**config.mk**
```make
export PLATFORM = asap7
export DESIGN_NAME = lbist_scan_ctrl
export DESIGN_NICKNAME = d
export VERILOG_FILES = /design/src/rtl/lbist_scan_ctrl.sv
export SDC_FILE = /design/constraint.sdc
export NUM_CORES = 1
export LEC_CHECK = 0
export CAP_MARGIN = 10
export CORE_MARGIN = 1
export CORE_UTILIZATION = 60
export CORNER = TC
export CTS_BUF_LIST = BUFx16f_ASAP7_75t_R
export CTS_CLUSTER_DIAMETER = 5
export DETAILED_ROUTE_END_ITERATION = 8
export DONT_BUFFER_PORTS = 1
export PLACE_DENSITY = 0.86
export SETUP_SLACK_MARGIN = 40.0
export SYNTH_ARGS = -nofsm -noshare
export SYNTH_HDL_FRONTEND = slang
export SYNTH_SLANG_ARGS = --single-unit
```
**constraint.sdc**
```tcl
# times in ps, capacitances in fF
create_clock -name CK -period 831 [get_ports CK]
set_input_delay 41.55 -clock CK [delete_from_list [all_inputs] [get_ports CK]]
set_output_delay 41.55 -clock CK [all_outputs]
set_load 1 [all_outputs]
```
**src/rtl/lbist_scan_ctrl.sv**
```systemverilog
// lbist_scan_ctrl: logic BIST sequencer with LFSR stimulus and MISR signature.
// Optional mismatch counter against ref_po: define LBIST_MISMATCH_CNT_EN.
module lbist_scan_ctrl #(
  parameter int unsigned PI_W      = 36,
  parameter int unsigned PO_W      = 39,
  parameter int unsigned CHAINS    = 1,
  parameter int unsigned CHAIN_LEN = 228,
  parameter int unsigned PATTERNS  = 1024,
  parameter logic [63:0] SEED      = 64'h0000_0000_ACE1_0001,
  parameter logic [63:0] GOLDEN    = 64'h0
) (
  input  logic              CK,
  input  logic              RSTN,
  input  logic              start,
  input  logic              abort,
  output logic [PI_W-1:0]   pi,
  input  logic [PO_W-1:0]   po,
  output logic              scan_en,
  output logic [CHAINS-1:0] scan_in,
  input  logic [CHAINS-1:0] scan_out,
  output logic              busy,
  output logic              done,
  output logic              pass,
  output logic [63:0]       signature,
  input  logic [PO_W-1:0]   ref_po,
  output logic [31:0]       err_cnt
);

  localparam logic [2:0] IDLE    = 3'd0;
  localparam logic [2:0] SHIFT   = 3'd1;
  localparam logic [2:0] CAPTURE = 3'd2;
  localparam logic [2:0] COMPARE = 3'd3;
  localparam logic [2:0] DONE    = 3'd4;

  localparam int unsigned SCW = $clog2(CHAIN_LEN);
  localparam int unsigned PCW = $clog2(PATTERNS + 1);

  localparam logic [SCW-1:0] LAST_SH = SCW'(CHAIN_LEN - 1);
  localparam logic [PCW-1:0] NPAT    = PCW'(PATTERNS);

  // x^64+x^63+x^61+x^60+1, Fibonacci form, shifting left
  function automatic logic [63:0] step(input logic [63:0] v);
    return {v[62:0], v[63] ^ v[62] ^ v[60] ^ v[59]};
  endfunction

  logic [2:0]     state_q, state_d;
  logic [63:0]    lfsr_q, lfsr_d;
  logic [63:0]    misr_q, misr_d;
  logic [SCW-1:0] sh_q, sh_d;
  logic [PCW-1:0] pat_q, pat_d;
  logic           pass_q, pass_d;
  logic           done_q, done_d;

  logic run_req;
  assign run_req = start && (state_q == IDLE || state_q == DONE);

  // Next-state logic for the sequencer, LFSR, MISR and counters
  always_comb begin
    state_d = state_q;
    lfsr_d  = lfsr_q;
    misr_d  = misr_q;
    sh_d    = sh_q;
    pat_d   = pat_q;
    pass_d  = pass_q;
    if (abort) begin
      state_d = IDLE;
      pass_d  = 1'b0;
    end else begin
      unique case (state_q)
        IDLE, DONE: begin
          if (start) begin
            state_d = SHIFT;
            lfsr_d  = SEED;
            misr_d  = '0;
            sh_d    = '0;
            pat_d   = '0;
            pass_d  = 1'b0;
          end
        end
        SHIFT: begin
          lfsr_d = step(lfsr_q);
          if (pat_q != '0) begin
            misr_d = step(misr_q) ^ 64'(scan_out);
          end
          if (sh_q == LAST_SH) begin
            sh_d    = '0;
            state_d = (pat_q < NPAT) ? CAPTURE : COMPARE;
          end else begin
            sh_d = sh_q + SCW'(1);
          end
        end
        CAPTURE: begin
          lfsr_d  = step(lfsr_q);
          misr_d  = step(misr_q) ^ 64'(po);
          pat_d   = pat_q + PCW'(1);
          sh_d    = '0;
          state_d = SHIFT;
        end
        COMPARE: begin
          pass_d  = (misr_q == GOLDEN);
          state_d = DONE;
        end
        default: state_d = IDLE;
      endcase
    end
  end

  // done goes high one cycle after settling in DONE, drops on leaving it
  always_comb begin
    done_d = (state_q == DONE) && (state_d == DONE);
  end

  // Sequencer state registers
  always_ff @(posedge CK or negedge RSTN) begin
    if (!RSTN) begin
      state_q <= IDLE;
      lfsr_q  <= SEED;
      misr_q  <= '0;
      sh_q    <= '0;
      pat_q   <= '0;
      pass_q  <= 1'b0;
      done_q  <= 1'b0;
    end else begin
      state_q <= state_d;
      lfsr_q  <= lfsr_d;
      misr_q  <= misr_d;
      sh_q    <= sh_d;
      pat_q   <= pat_d;
      pass_q  <= pass_d;
      done_q  <= done_d;
    end
  end

`ifdef LBIST_MISMATCH_CNT_EN
  logic [31:0] err_q, err_d;

  // Count captures where the DUT disagrees with the reference model
  always_comb begin
    err_d = err_q;
    if (abort) begin
      err_d = err_q;
    end else if (run_req) begin
      err_d = '0;
    end else if (state_q == CAPTURE && (po ^ ref_po) != '0
                 && err_q != 32'hFFFF_FFFF) begin
      err_d = err_q + 32'd1;
    end
  end

  // Mismatch counter register
  always_ff @(posedge CK or negedge RSTN) begin
    if (!RSTN) err_q <= '0;
    else       err_q <= err_d;
  end

  assign err_cnt = err_q;
`else
  logic unused_ref;
  logic unused_req;
  assign unused_ref = ^ref_po;
  assign unused_req = run_req;
  assign err_cnt    = '0;
`endif

  // Drive DUT stimulus straight from the LFSR
  always_comb begin
    pi = lfsr_q[PI_W-1:0];
    for (int c = 0; c < int'(CHAINS); c++) begin
      scan_in[c] = lfsr_q[63-c];
    end
  end

  assign scan_en   = (state_q == SHIFT);
  assign busy      = (state_q == SHIFT) || (state_q == CAPTURE)
                  || (state_q == COMPARE);
  assign done      = done_q;
  assign pass      = pass_q;
  assign signature = misr_q;

endmodule

```
[Word-level counts from Yosys, hierarchy flattened]
Index checks and enable logic that the tools add are counted.
Operators by class
  add/subtract/negate cells: 2
  magnitude comparators: 1
  eq/ne operators: 9
  mux-type cells: 18
  bitwise gates (word level): 9
  reduce and logical (&&, ||, !) cells: 17
Operators by type and width (count)
  $mux 64: 3
  $pmux 64 s3: 1
  $pmux 64 s2: 1
  $logic_not 64->1: 1
  $xor 64x1->64: 1
  $xor 64x39->64: 1
  $pmux 8 s3: 1
  $pmux 11 s2: 1
  $mux 8: 2
  $pmux 3 s4: 1
  $add 11x1->11 const B: 1
  $lt 11x11->1 const B: 1
  $mux 11: 1
  $reduce_bool 11->1: 1
  $mux 3: 3
  $reduce_and 3->1: 3
  $add 8x1->8 const B: 1
  $eq 8x8->1 const B: 1
  $eq 3x2->1 const B: 2
  $eq 3x3->1 const B: 2
  $reduce_bool 3->1: 2
  $xor 1x1->1: 6
  $reduce_and 4->1: 1
  $reduce_bool 2->1: 2
  other kinds (12): 16
Word-level totals
  register bits after elaboration: 152
  input port bits: 83
  word-level logic and storage cells: 63

[Longest topological paths before layout]
Gate-level depths: netlist of run 1.
  depth in word-level cells: 7
  gate-level depth with buffers: 8

[Worst setup path after synthesis of run 1]
Ideal clock, no wire load.
  path type: register to register
  from: register state_q[0]
  to: register misr_q[4] (netlist: signature[4])
  setup time: 18.9 ps
  arrival: 279.9 ps
  data required time: 812.1 ps
  setup slack: 532.2 ps
  cell stages (with the launch flop): 8
  path buffers: 2
  path through: DFFASRHQNx1 INVx1 AND4x1 AO221x1 BUFx3 BUFx3 AO221x1 OA21x2
On the way
  longest elaborated chain between the ends: 4
  elaborated cells on any way between the ends: 10
  those cells by class: eq/ne: 5; mux: 1; reduce/logical: 4
Ends and longest elaborated chain
  start, declared: RTL line 46  | logic [2:0] state_q, state_d;
  start signal, assigned: RTL line 124  | state_q <= state_d;
  $eq 3x3->1 or $logic_not 3->1 (tied branches): RTL line 69  | unique case (state_q)
  $reduce_or 2->1: RTL line 69
  $ne 2x2->1 (no line) or $reduce_bool 3->1 (tied branches)
  $reduce_and 4->1 (no line)
  end signal, assigned: RTL line 126  | misr_q <= misr_d;
  end, declared: RTL line 48  | logic [63:0] misr_q, misr_d;
Several ways; a longest one is shown, not always the timed one.
A chain may end at the register's enable or synchronous reset.

[Final worst setup path of run 1]
  from: register state_q[1]
  to: register misr_q[29] (netlist: signature[29])
Same word-level chain as after synthesis.

==> results of run 1 <==
[through the flow]
| stage | setup slack, ps | instances | hold slack [ps] | utilization |
|---|---|---|---|---|
| after floorplan | 532 | 1035 | 14.9 | - |
| after global placement | 291 | 1024 | 30.5 | 0.618 |
| after detailed placement | 289 | 1024 | 29.9 | 0.618 |
| after CTS | 286 | 1059 | 6.56 | 0.661 |
| after global routing | 263 | 1059 | 8.74 | 0.661 |
| final | 284 | 1059 | 3.97 | 0.661 |
[area by class of cell]
type                    instances  share of cell area
clock buffers                  17              0.0416
clock inverters                15              0.0198
inverters                     117              0.0391
multi-input cells             462               0.370
flip-flops and latches        152               0.439
well taps                     104              0.0231
tie cells                     184              0.0613
repair buffers                  8             0.00578
[synthesized netlist by cell type, types with 2 or more instances]
cell	n
AND2x2	40
AND3x1	39
AND4x1	18
AND5x1	7
AO21x1	37
AO221x1	40
AOI21x1	2
BUFx2	103
BUFx3	14
BUFx6f	3
DFFASRHQNx1	152
INVx1	116
NAND2x1	10
NOR2x1	4
NOR3x1	2
OA21x2	52
OAI21x1	99
OR2x2	7
OR3x1	77
OR4x1	6
OR5x1	3
XNOR2x2	12
XOR2x2	2
[layout by cell type (no fill, tap or decap), types with 2 or more instances in the layout]
master / n
AND2x2: 40
AND3x1: 39
AND4x1: 18
AND5x1: 7
AO21x1: 36
AO221x1: 39
AOI21x1: 2
BUFx16f: 17
BUFx2: 2
BUFx3: 5
CKINVDCx5p33: 2
CKINVDCx8: 2
DFFASRHQNx1: 152
INVx1: 116
INVx2: 4
INVx6: 2
INVx8: 2
NAND2x1: 10
NOR2x1: 4
NOR3x1: 2
OA21x2: 52
OAI21x1: 99
OR2x2: 7
OR3x1: 77
OR4x1: 6
OR5x1: 3
TIEHIx1: 152
TIELOx1: 32
XNOR2x2: 12
XOR2x2: 2
[state kept, by name, indices dropped and copies added, names as in the netlist]
signal / count
signature: 64
state_q: 3
sh_q: 8
lfsr_q: 64
pass: 1
done: 1
pat_q: 11
[worst paths after layout]
path | start | endpoint | slack (ps) | cells after the start
hold reg to reg | lfsr_q[61]$_DFFE_PN0P_ | lfsr_q[61]$_DFFE_PN0P_ | 55 | 1
hold / removal | RSTN | pat_q[8]$_DFFE_PN0P_ | 4 | 1
max in group asynchronous | RSTN | lfsr_q[16]$_DFFE_PN1P_ | 717 | 1
min in group CK | abort | sh_q[2]$_DFFE_PN0P_ | 10 | 3
setup reg to reg | state_q[1]$_DFF_PN0_ | signature[29]$_DFFE_PN0P_ | 284 | 6
setup / recovery | state_q[1]$_DFF_PN0_ | signature[29]$_DFFE_PN0P_ | 284 | 6
[power breakdown]
part | internal [µW] | leakage [µW] | switching, µW | total [µW]
combinational | 46.5 | 0.0539 | 65.5 | 112
sequential | 178 | 0.0235 | 18.9 | 197
clock | 151 | 0.0108 | 110 | 262
total | 376 | 0.0882 | 195 | 570
[critical path, stage by stage (launching register included)]
cell and delay, ps:
DFFASRHQNx1 92, AND2x2 88, NAND2x1 35, AO21x2 106
AOI21x1 35, BUFx3 83, OA21x2 49
[metal layers]
layer  share of wire  global-route usage  up-vias
M1                 -                   -     2835
M2              0.31               0.240     4466
M3              0.48               0.203      774
M4              0.16              0.0502      134
M5             0.046              0.0320        0
M6                 0                   0        0
M7                 0                   0        -
[logic make-up (layout without fill, tap and decap cells)]
family,after synthesis,after routing,synth area share
XOR/XNOR,15,15,0.0201
buffers and inverters,237,157,0.119
flip-flops,152,152,0.478
AND/OR/NAND/NOR,214,214,0.162
other,2,184,0.000726
AO/OA/AOI/OAI,233,233,0.220
[repair_timing]
action,4_1_cts,5_1_grt
setup buffers,0,0
hold endpoints to repair,156,0
hold buffers,3,0
==> impl_results.md, run 1 <==
* Total Neg Setup Slack at 0 ps
* Pin count of the biggest net entering global routing at 153
* Port Buf Inserts at 0
* Fin crit period at 547 ps
* CTS sink cnt at 152
* Least-Margin Pin Slew at 282 ps
* Hold Fails Final Rpt at 0
* CTS Buf Count at 17
* Vias in the first global route at 7,034
* Worst Path Max Fanout at 74
* Post-route M2 wirelength at 727 µm
* Share of the synthesized area in the top cell type at 0.478
* Cell variety after synth at 31
* Post-DR vias/cell at 7.75
* CTS tree: built
* Critical Path End Type: register
* Die width at 16.2 µm
* Cells after synthesis at 853
* DIE AREA at 262 µm²
* Yosys warnings at 1
* Fraction of layout cells with a size suffix above 1 at 0.165
* Worst Setup Path Type: reg -> reg
* Worst EP required at 868 ps
* Synthesized area at 121 µm²
* HP Class: in -> async
* Max Slew Vio Count at 0
* GRT Total Usage at 0.106
* CP Data Arrival Time at 584 ps
* Final setup viols at 0
* RSZ-0062 raised after global routing: false
* Post-route cell area at 131 µm²
* Avg Inst Size Synth at 0.141 µm²
* Fmax achieved at 1830 MHz
* CORE AREA at 199 µm²
* Startpoint types: register
* Htree depth at 4
* Post-synthesis sequential area ratio at 0.478
* Period utilization at 0.658
* Async set-reset flop share out of synthesis at 1.00
* Clock-pin slew on the worst setup and hold paths at 13 ps
* Row cnt at 52
* Wire per inst at 2.20 µm
* Leakage at 0.0882 µW
* Worst-Skew Late Latency at 62 ps
* Clock Skews at 9.56 ps
* Final #Nets at 1,025
* Dpl cell area at 123 µm²
* Synth Flop Type: DFFASRHQNx1
* Detailed placement HPWL at 1.56 mm
* Drt total wl at 2.33 mm
* Global-route wire length before repair at 3.61 mm
* N_diodes at 0
* Worst vdd ir at 2.23 mV
* Synth top area cells: DFFASRHQNx1, OAI21x1, BUFx2
* Multi-input combinational cell area at 48.6 µm²
* Die height at 16.2 µm
* Slew HR at 0.120
* Initial Utilization at 0.607
* 1st-pass router iterations at 4
* Clock Path Buffers at 2
* DR vias at 8,209
* Sequential standard cell area at 57.6 µm²
* Layout area overhead at 8.84%
* Top-Level Pins at 220
* M4 wire length at 373 µm
* Fillers at 949
* RD Place Congestion at 0.553
* WL M3 at 1.12 mm
* Number of synthesized register bits at 152
* Max-Cap Viols at 0
* Post-DRT Antenna Nets at 0
* Post-synth top area cell: DFFASRHQNx1
* Root buffer cell: BUFx16f
* DR iter-0 viols at 366
* Total gr overflow at 0
* Total Power at 570 µW
* Status: completed
* Residual DRC count at 0
* PwrDens at 4350 nW/µm²
No activity file was read; power rests on OpenSTA's default activity.
==> run 2, diff against run 1 <==
==> constraint.sdc (replaced) <==
# times in ps, capacitances in fF
create_clock -name CK -period 510 [get_ports CK]
set_input_delay 25.5 -clock CK [delete_from_list [all_inputs] [get_ports CK]]
set_output_delay 25.5 -clock CK [all_outputs]
set_load 1 [all_outputs]
==> run 2 against run 1 <==
The run now ends with negative hold slack unresolved. Worst setup slack got worse by 190 ps. First-iteration DRC count is 10% lower. Total power rose by 65%. Wire length is 2.3% higher. Maximum frequency grew 31%. Largest power group unchanged. Cell count is 3.7% higher. Clock skew shrank 3.3 ps. Highest routed layer unchanged.
==> impl_results.md, run 2 (same netlist as run 1, synthesis figures left out) <==
* Status: finished with violations
* Failing checks: negative hold slack
* Final setup viols at 0
* Top-Level Pins at 220
* Fraction of layout cells with a size suffix above 1 at 0.198
* Leakage at 0.0916 µW
* N_diodes at 0
* Worst Path Max Fanout at 35
* Total Neg Setup Slack at 0 ps
* Global-route wire length before repair at 3.77 mm
* Slew HR at 0.0192
* Detailed placement HPWL at 1.58 mm
* DIE AREA at 262 µm²
* Most frequent cells in the layout: DFFASRHQNx1, TIEHIx1, INVx1, OAI21x1, OR3x1
* Multi-input combinational cell area at 48.6 µm²
* Hold Fails Final Rpt at 2
* Die height at 16.2 µm
* Sequential standard cell area at 57.6 µm²
* Post-DRT Antenna Nets at 0
* CTS sink cnt at 152
* DR iter-0 viols at 329
* Max Slew Vio Count at 0
* 1st-pass router iterations at 4
* Crit-path cells: XOR2x1, NAND2x2, AO21x2, AOI21x1, BUFx6f, OA21x2
* Initial Utilization at 0.607
* Drt total wl at 2.38 mm
* Total Power at 939 µW
* Worst-Skew Late Latency at 61 ps
* Post-DR vias/cell at 7.64
* CTS Buf Count at 17
* Clock-pin slew on the worst setup and hold paths at 13 ps
* Worst path slowest cell: DFFASRHQNx1
* Port Buf Inserts at 0
* Worst Setup Path Type: reg -> reg
* Worst EP required at 548 ps
* Fin crit period at 417 ps
* DR vias at 8,385
* Period utilization at 0.819
* Htree depth at 4
* Die width at 16.2 µm
* Critical Path End Type: register
* Clock Path Buffers at 2
* CTS tree: built
* Critical R2R Capture: signature[31]$_DFFE_PN0P_
* PwrDens at 6970 nW/µm²
* Least-Margin Pin Slew at 314 ps
* Row cnt at 52
* R2R Setup Slk at 93 ps
* Residual DRC count at 0
* Pin count of the biggest net entering global routing at 153
* RSZ-0062 raised after global routing: false
* GRT Total Usage at 0.110
* Wire per inst at 2.17 µm
* Fin Hold WS at -4.00 ps
* Fillers at 935
* R2r worst-path depth at 6
* HP Class: in -> async
* Total gr overflow at 0
* Clock Skews at 6.28 ps
* CP Data Arrival Time at 455 ps
* Startpoint types: register
* Layout area overhead at 11.7%
* Final #Nets at 1,064
* Reg2Reg Launch Point: state_q[1]$_DFF_PN0_
* CORE AREA at 199 µm²
* Worst vdd ir at 3.57 mV
* Fmax achieved at 2400 MHz
* Max stage delay on crit path at 93 ps
* Max-Cap Viols at 0
* Root buffer cell: BUFx16f
* Vias in the first global route at 7,519
* RD Place Congestion at 0.557
[run 2: worst max path at each step]
stage	startpoint	slack [ps]	to	depth (start not counted)
floorplan	state_q[0]$_DFF_PN0_	211	signature[5]$_DFFE_PN0P_	7
global placement	state_q[1]$_DFF_PN0_	101	sh_q[5]$_DFFE_PN0P_	6
detailed placement	state_q[1]$_DFF_PN0_	96	sh_q[5]$_DFFE_PN0P_	6
CTS	state_q[1]$_DFF_PN0_	94	sh_q[5]$_DFFE_PN0P_	6
global route	state_q[1]$_DFF_PN0_	83	lfsr_q[26]$_DFFE_PN1P_	6
finish	state_q[1]$_DFF_PN0_	93	signature[31]$_DFFE_PN0P_	6
[run 2: metal layers]
metal / track usage / vias up / wire, µm
M2: 0.240 / 4489 / 714
M6: 0 / 0 / 0
M3: 0.214 / 856 / 1150
M7: 0 / - / 0
M1: - / 2914 / -
M4: 0.0539 / 126 / 406
M5: 0.0361 / 0 / 115
[run 2: cell type report]
cell class / instances / area share
flip-flops and latches: 152 / 0.428
multi-input cells: 462 / 0.361
tie cells: 184 / 0.0598
clock buffers: 17 / 0.0405
inverters: 117 / 0.0381
repair buffers: 47 / 0.0289
well taps: 104 / 0.0225
clock inverters: 15 / 0.0212
[run 2: what timing repair did]
item | in CTS | in global routing
setup buffers | 0 | 0
hold endpoints to repair | 192 | 24
setup endpoints to repair | 0 | 0
hold buffers | 34 | 4
[run 2: per-stage QoR]
| step | hold WS [ps] | area, µm² | util | worst slack (ps) | instances |
|---|---|---|---|---|---|
| floorplan | -1.17 | 129 | - | 211 | 1035 |
| global placement | 14.2 | 123 | 0.621 | 101 | 1028 |
| detailed placement | 13.3 | 123 | 0.621 | 96.1 | 1028 |
| CTS | 0.0180 | 134 | 0.676 | 94.1 | 1094 |
| global route | 0.650 | 135 | 0.678 | 83.1 | 1098 |
| finish | -4.00 | 135 | 0.678 | 92.6 | 1098 |
[run 2: where the power goes]
group          leakage (µW)  internal, µW  total, µW  switching (µW)
combinational        0.0573          80.0        190             110
sequential           0.0235           290        321            30.8
clock                0.0108           247        428             181
total                0.0916           617        939             322
[run 2: critical path, delay by kind of cell (launching register included)]
kind | cells | cell delay, ps
AOI/OAI and AO/OA | 3 | 150
xor gates and xnor gates | 1 | 43
buffers and inverters | 1 | 49
DFF | 1 | 93
and+or+nand+nor | 1 | 41
==> run 3, diff against run 2 <==
--- a/config.mk
+++ b/config.mk
@@ -7,7 +7,7 @@
 export LEC_CHECK = 0
 export CAP_MARGIN = 10
 export CORE_MARGIN = 1
-export CORE_UTILIZATION = 60
+export CORE_UTILIZATION = 57
 export CORNER = TC
 export CTS_BUF_LIST = BUFx16f_ASAP7_75t_R
 export CTS_CLUSTER_DIAMETER = 5
==> constraint.sdc (replaced) <==
# times in ps, capacitances in fF
create_clock -name CK -period 375 [get_ports CK]
set_input_delay 18.75 -clock CK [delete_from_list [all_inputs] [get_ports CK]]
set_output_delay 18.75 -clock CK [all_outputs]
set_load 1 [all_outputs]
==> run 3 against run 2 <==
Largest cell class unchanged. Clock skew increased by 1.8 ps. Die area increased by 4.6%. The run ends with negative hold slack, max-slew violations unresolved. Global-route usage decreased by 0.48 points. Wire length increased by 1.3%. Sequential cell count unchanged. Final area increased by 0.46%. Via count increased by 0.17%. Sequential power increased by 36%. Register-to-register slack got worse by 45 ps.
==> impl_results.md, run 3 (same netlist as run 1, synthesis figures left out) <==
* Logic pwr share at 0.208
* M4 wire length at 366 µm
* Critical Path End Type: register
* Most frequent cells in the layout: DFFASRHQNx1, TIEHIx1, INVx1, OAI21x1, OR3x1
* Fin Hold WS at -12.9 ps
* Worst EP required at 414 ps
* HP Class: in -> async
* Dpl cell area at 124 µm²
* Startpoint types: register
* Global-route wire length before repair at 3.85 mm
* RSZ-0062 raised after global routing: false
* CP Data Arrival Time at 367 ps
* Fraction of layout cells with a size suffix above 1 at 0.207
* Post-DRT Antenna Nets at 0
* WL M3 at 1.20 mm
* Net Sw Power at 431 µW
* Initial Utilization at 0.582
* Least-Margin Pin Slew at 349 ps
* Top-Level Pins at 220
* Switching share of power at 0.340
* Drt total wl at 2.41 mm
* Die height at 16.5 µm
* Fin crit period at 327 ps
* CTS Buf Count at 17
* Period utilization at 0.873
* Max-Cap Viols at 0
* Row cnt at 53
* Post-DR vias/cell at 7.57
* Residual DRC count at 0
* Leakage at 0.0929 µW
* Max Slew Vio Count at 70
* N_diodes at 0
* CTS tree: built
* Final #Nets at 1,074
* Slew HR at -0.0917
* Clock Skews at 8.13 ps
* Total Neg Setup Slack at 0 ps
* Hold Fails Final Rpt at 15
* Worst Path Max Fanout at 39
* Final WS setup at 47.7 ps
* Layout area overhead at 12.2%
* Wire per inst at 2.17 µm
* Final core occ at 0.653
* Post-route M2 wirelength at 735 µm
* Root buffer cell: BUFx16f
* DIE AREA at 274 µm²
* Failing checks: negative hold slack, max-slew violations
* CTS sink cnt at 152
* DR iter-0 viols at 458
* Worst Setup Path Type: reg -> reg
* Final setup viols at 0
* Port Buf Inserts at 0
* Internal power at 837 µW
* DR vias at 8,399
* Total gr overflow at 0
* Post-route cell area at 135 µm²
* Reg power frac at 0.343
* Worst vdd ir at 4.64 mV
* RD Place Congestion at 0.550
* Vias in the first global route at 7,555
* Worst slack at placement at 50.1 ps
* Clock-pin slew on the worst setup and hold paths at 13 ps
* Htree depth at 4
* CORE AREA at 207 µm²
* Pin count of the biggest net entering global routing at 153
* Detailed placement HPWL at 1.60 mm
* Die width at 16.5 µm
* Worst-Skew Late Latency at 62 ps
* Status: finished with violations
* PwrDens at 9370 nW/µm²
* Clock Path Buffers at 2
* GRT Total Usage at 0.105
* 1st-pass router iterations at 4
* Clock group share of total power at 0.449
* Fmax achieved at 3060 MHz
## run 3: stage by stage
stage          hold WS, ps  cells  power (µW)
3_5_place_dp          5.58   1036         681
3_3_place_gp          6.69   1036         678
4_1_cts              0.289   1108        1270
6_report             -12.9   1110        1270
5_1_grt               2.01   1110        1300
2_1_floorplan        -7.92   1035         669
## run 3: critical path, stage by stage, from the launching register on
cell         delay (ps)
DFFASRHQNx1          73
AND4x1               37
AND5x1               47
AO221x2              37
BUFx4f               40
AO221x1              37
OA21x2               22
## run 3: path summary, 6_finish.rpt
| kind | slack [ps] | to | start | cells after the start |
|---|---|---|---|---|
| min | -13 | lfsr_q[30]$_DFFE_PN0P_ | RSTN | 2 |
| max reg2reg | 48 | signature[12]$_DFFE_PN0P_ | pat_q[0]$_DFFE_PN0P_ | 6 |
| min reg2reg | 55 | lfsr_q[49]$_DFFE_PN0P_ | lfsr_q[49]$_DFFE_PN0P_ | 1 |
| min in group CK | 2 | sh_q[2]$_DFFE_PN0P_ | start | 4 |
| max | 48 | signature[12]$_DFFE_PN0P_ | pat_q[0]$_DFFE_PN0P_ | 6 |
| max in group asynchronous | 273 | signature[4]$_DFFE_PN0P_ | RSTN | 2 |
## run 3: timing repair
action                                 4_1_cts  5_1_grt
hold buffers                                40        0
setup endpoints to repair                    0       18
setup buffers                                0        2
endpoints found under the hold margin      199        0
## run 3: cell type report
cell class                      instances  area [µm²]
Sequential cell                       152        57.6
Clock inverter                         15        2.52
Fill cell                             950        71.9
Inverter                              117        5.13
Timing Repair Buffer                   57        4.77
Tap cell                              106        3.09
Multi-Input combinational cell        462        48.6
Tie cell                              184        8.05
Clock buffer                           17        5.45
## run 3: power by group through the flow
stage          Sequential, µW  Clock [µW]  Combinational (µW)
2_1_floorplan             433           0                 236
3_3_place_gp              440           0                 238
3_5_place_dp              440           0                 241
4_1_cts                   434         571                 262
5_1_grt                   438         587                 277
6_report                  435         568                 264
## run 3: metal layers
| metal | GRT usage | part of all wire | vias to the layer above |
|---|---|---|---|
| M1 | - | - | 2934 |
| M2 | 0.229 | 0.30 | 4546 |
| M3 | 0.211 | 0.50 | 782 |
| M4 | 0.0446 | 0.15 | 137 |
| M5 | 0.0319 | 0.045 | 0 |
| M6 | 0 | 0 | 0 |
| M7 | 0 | 0 | - |
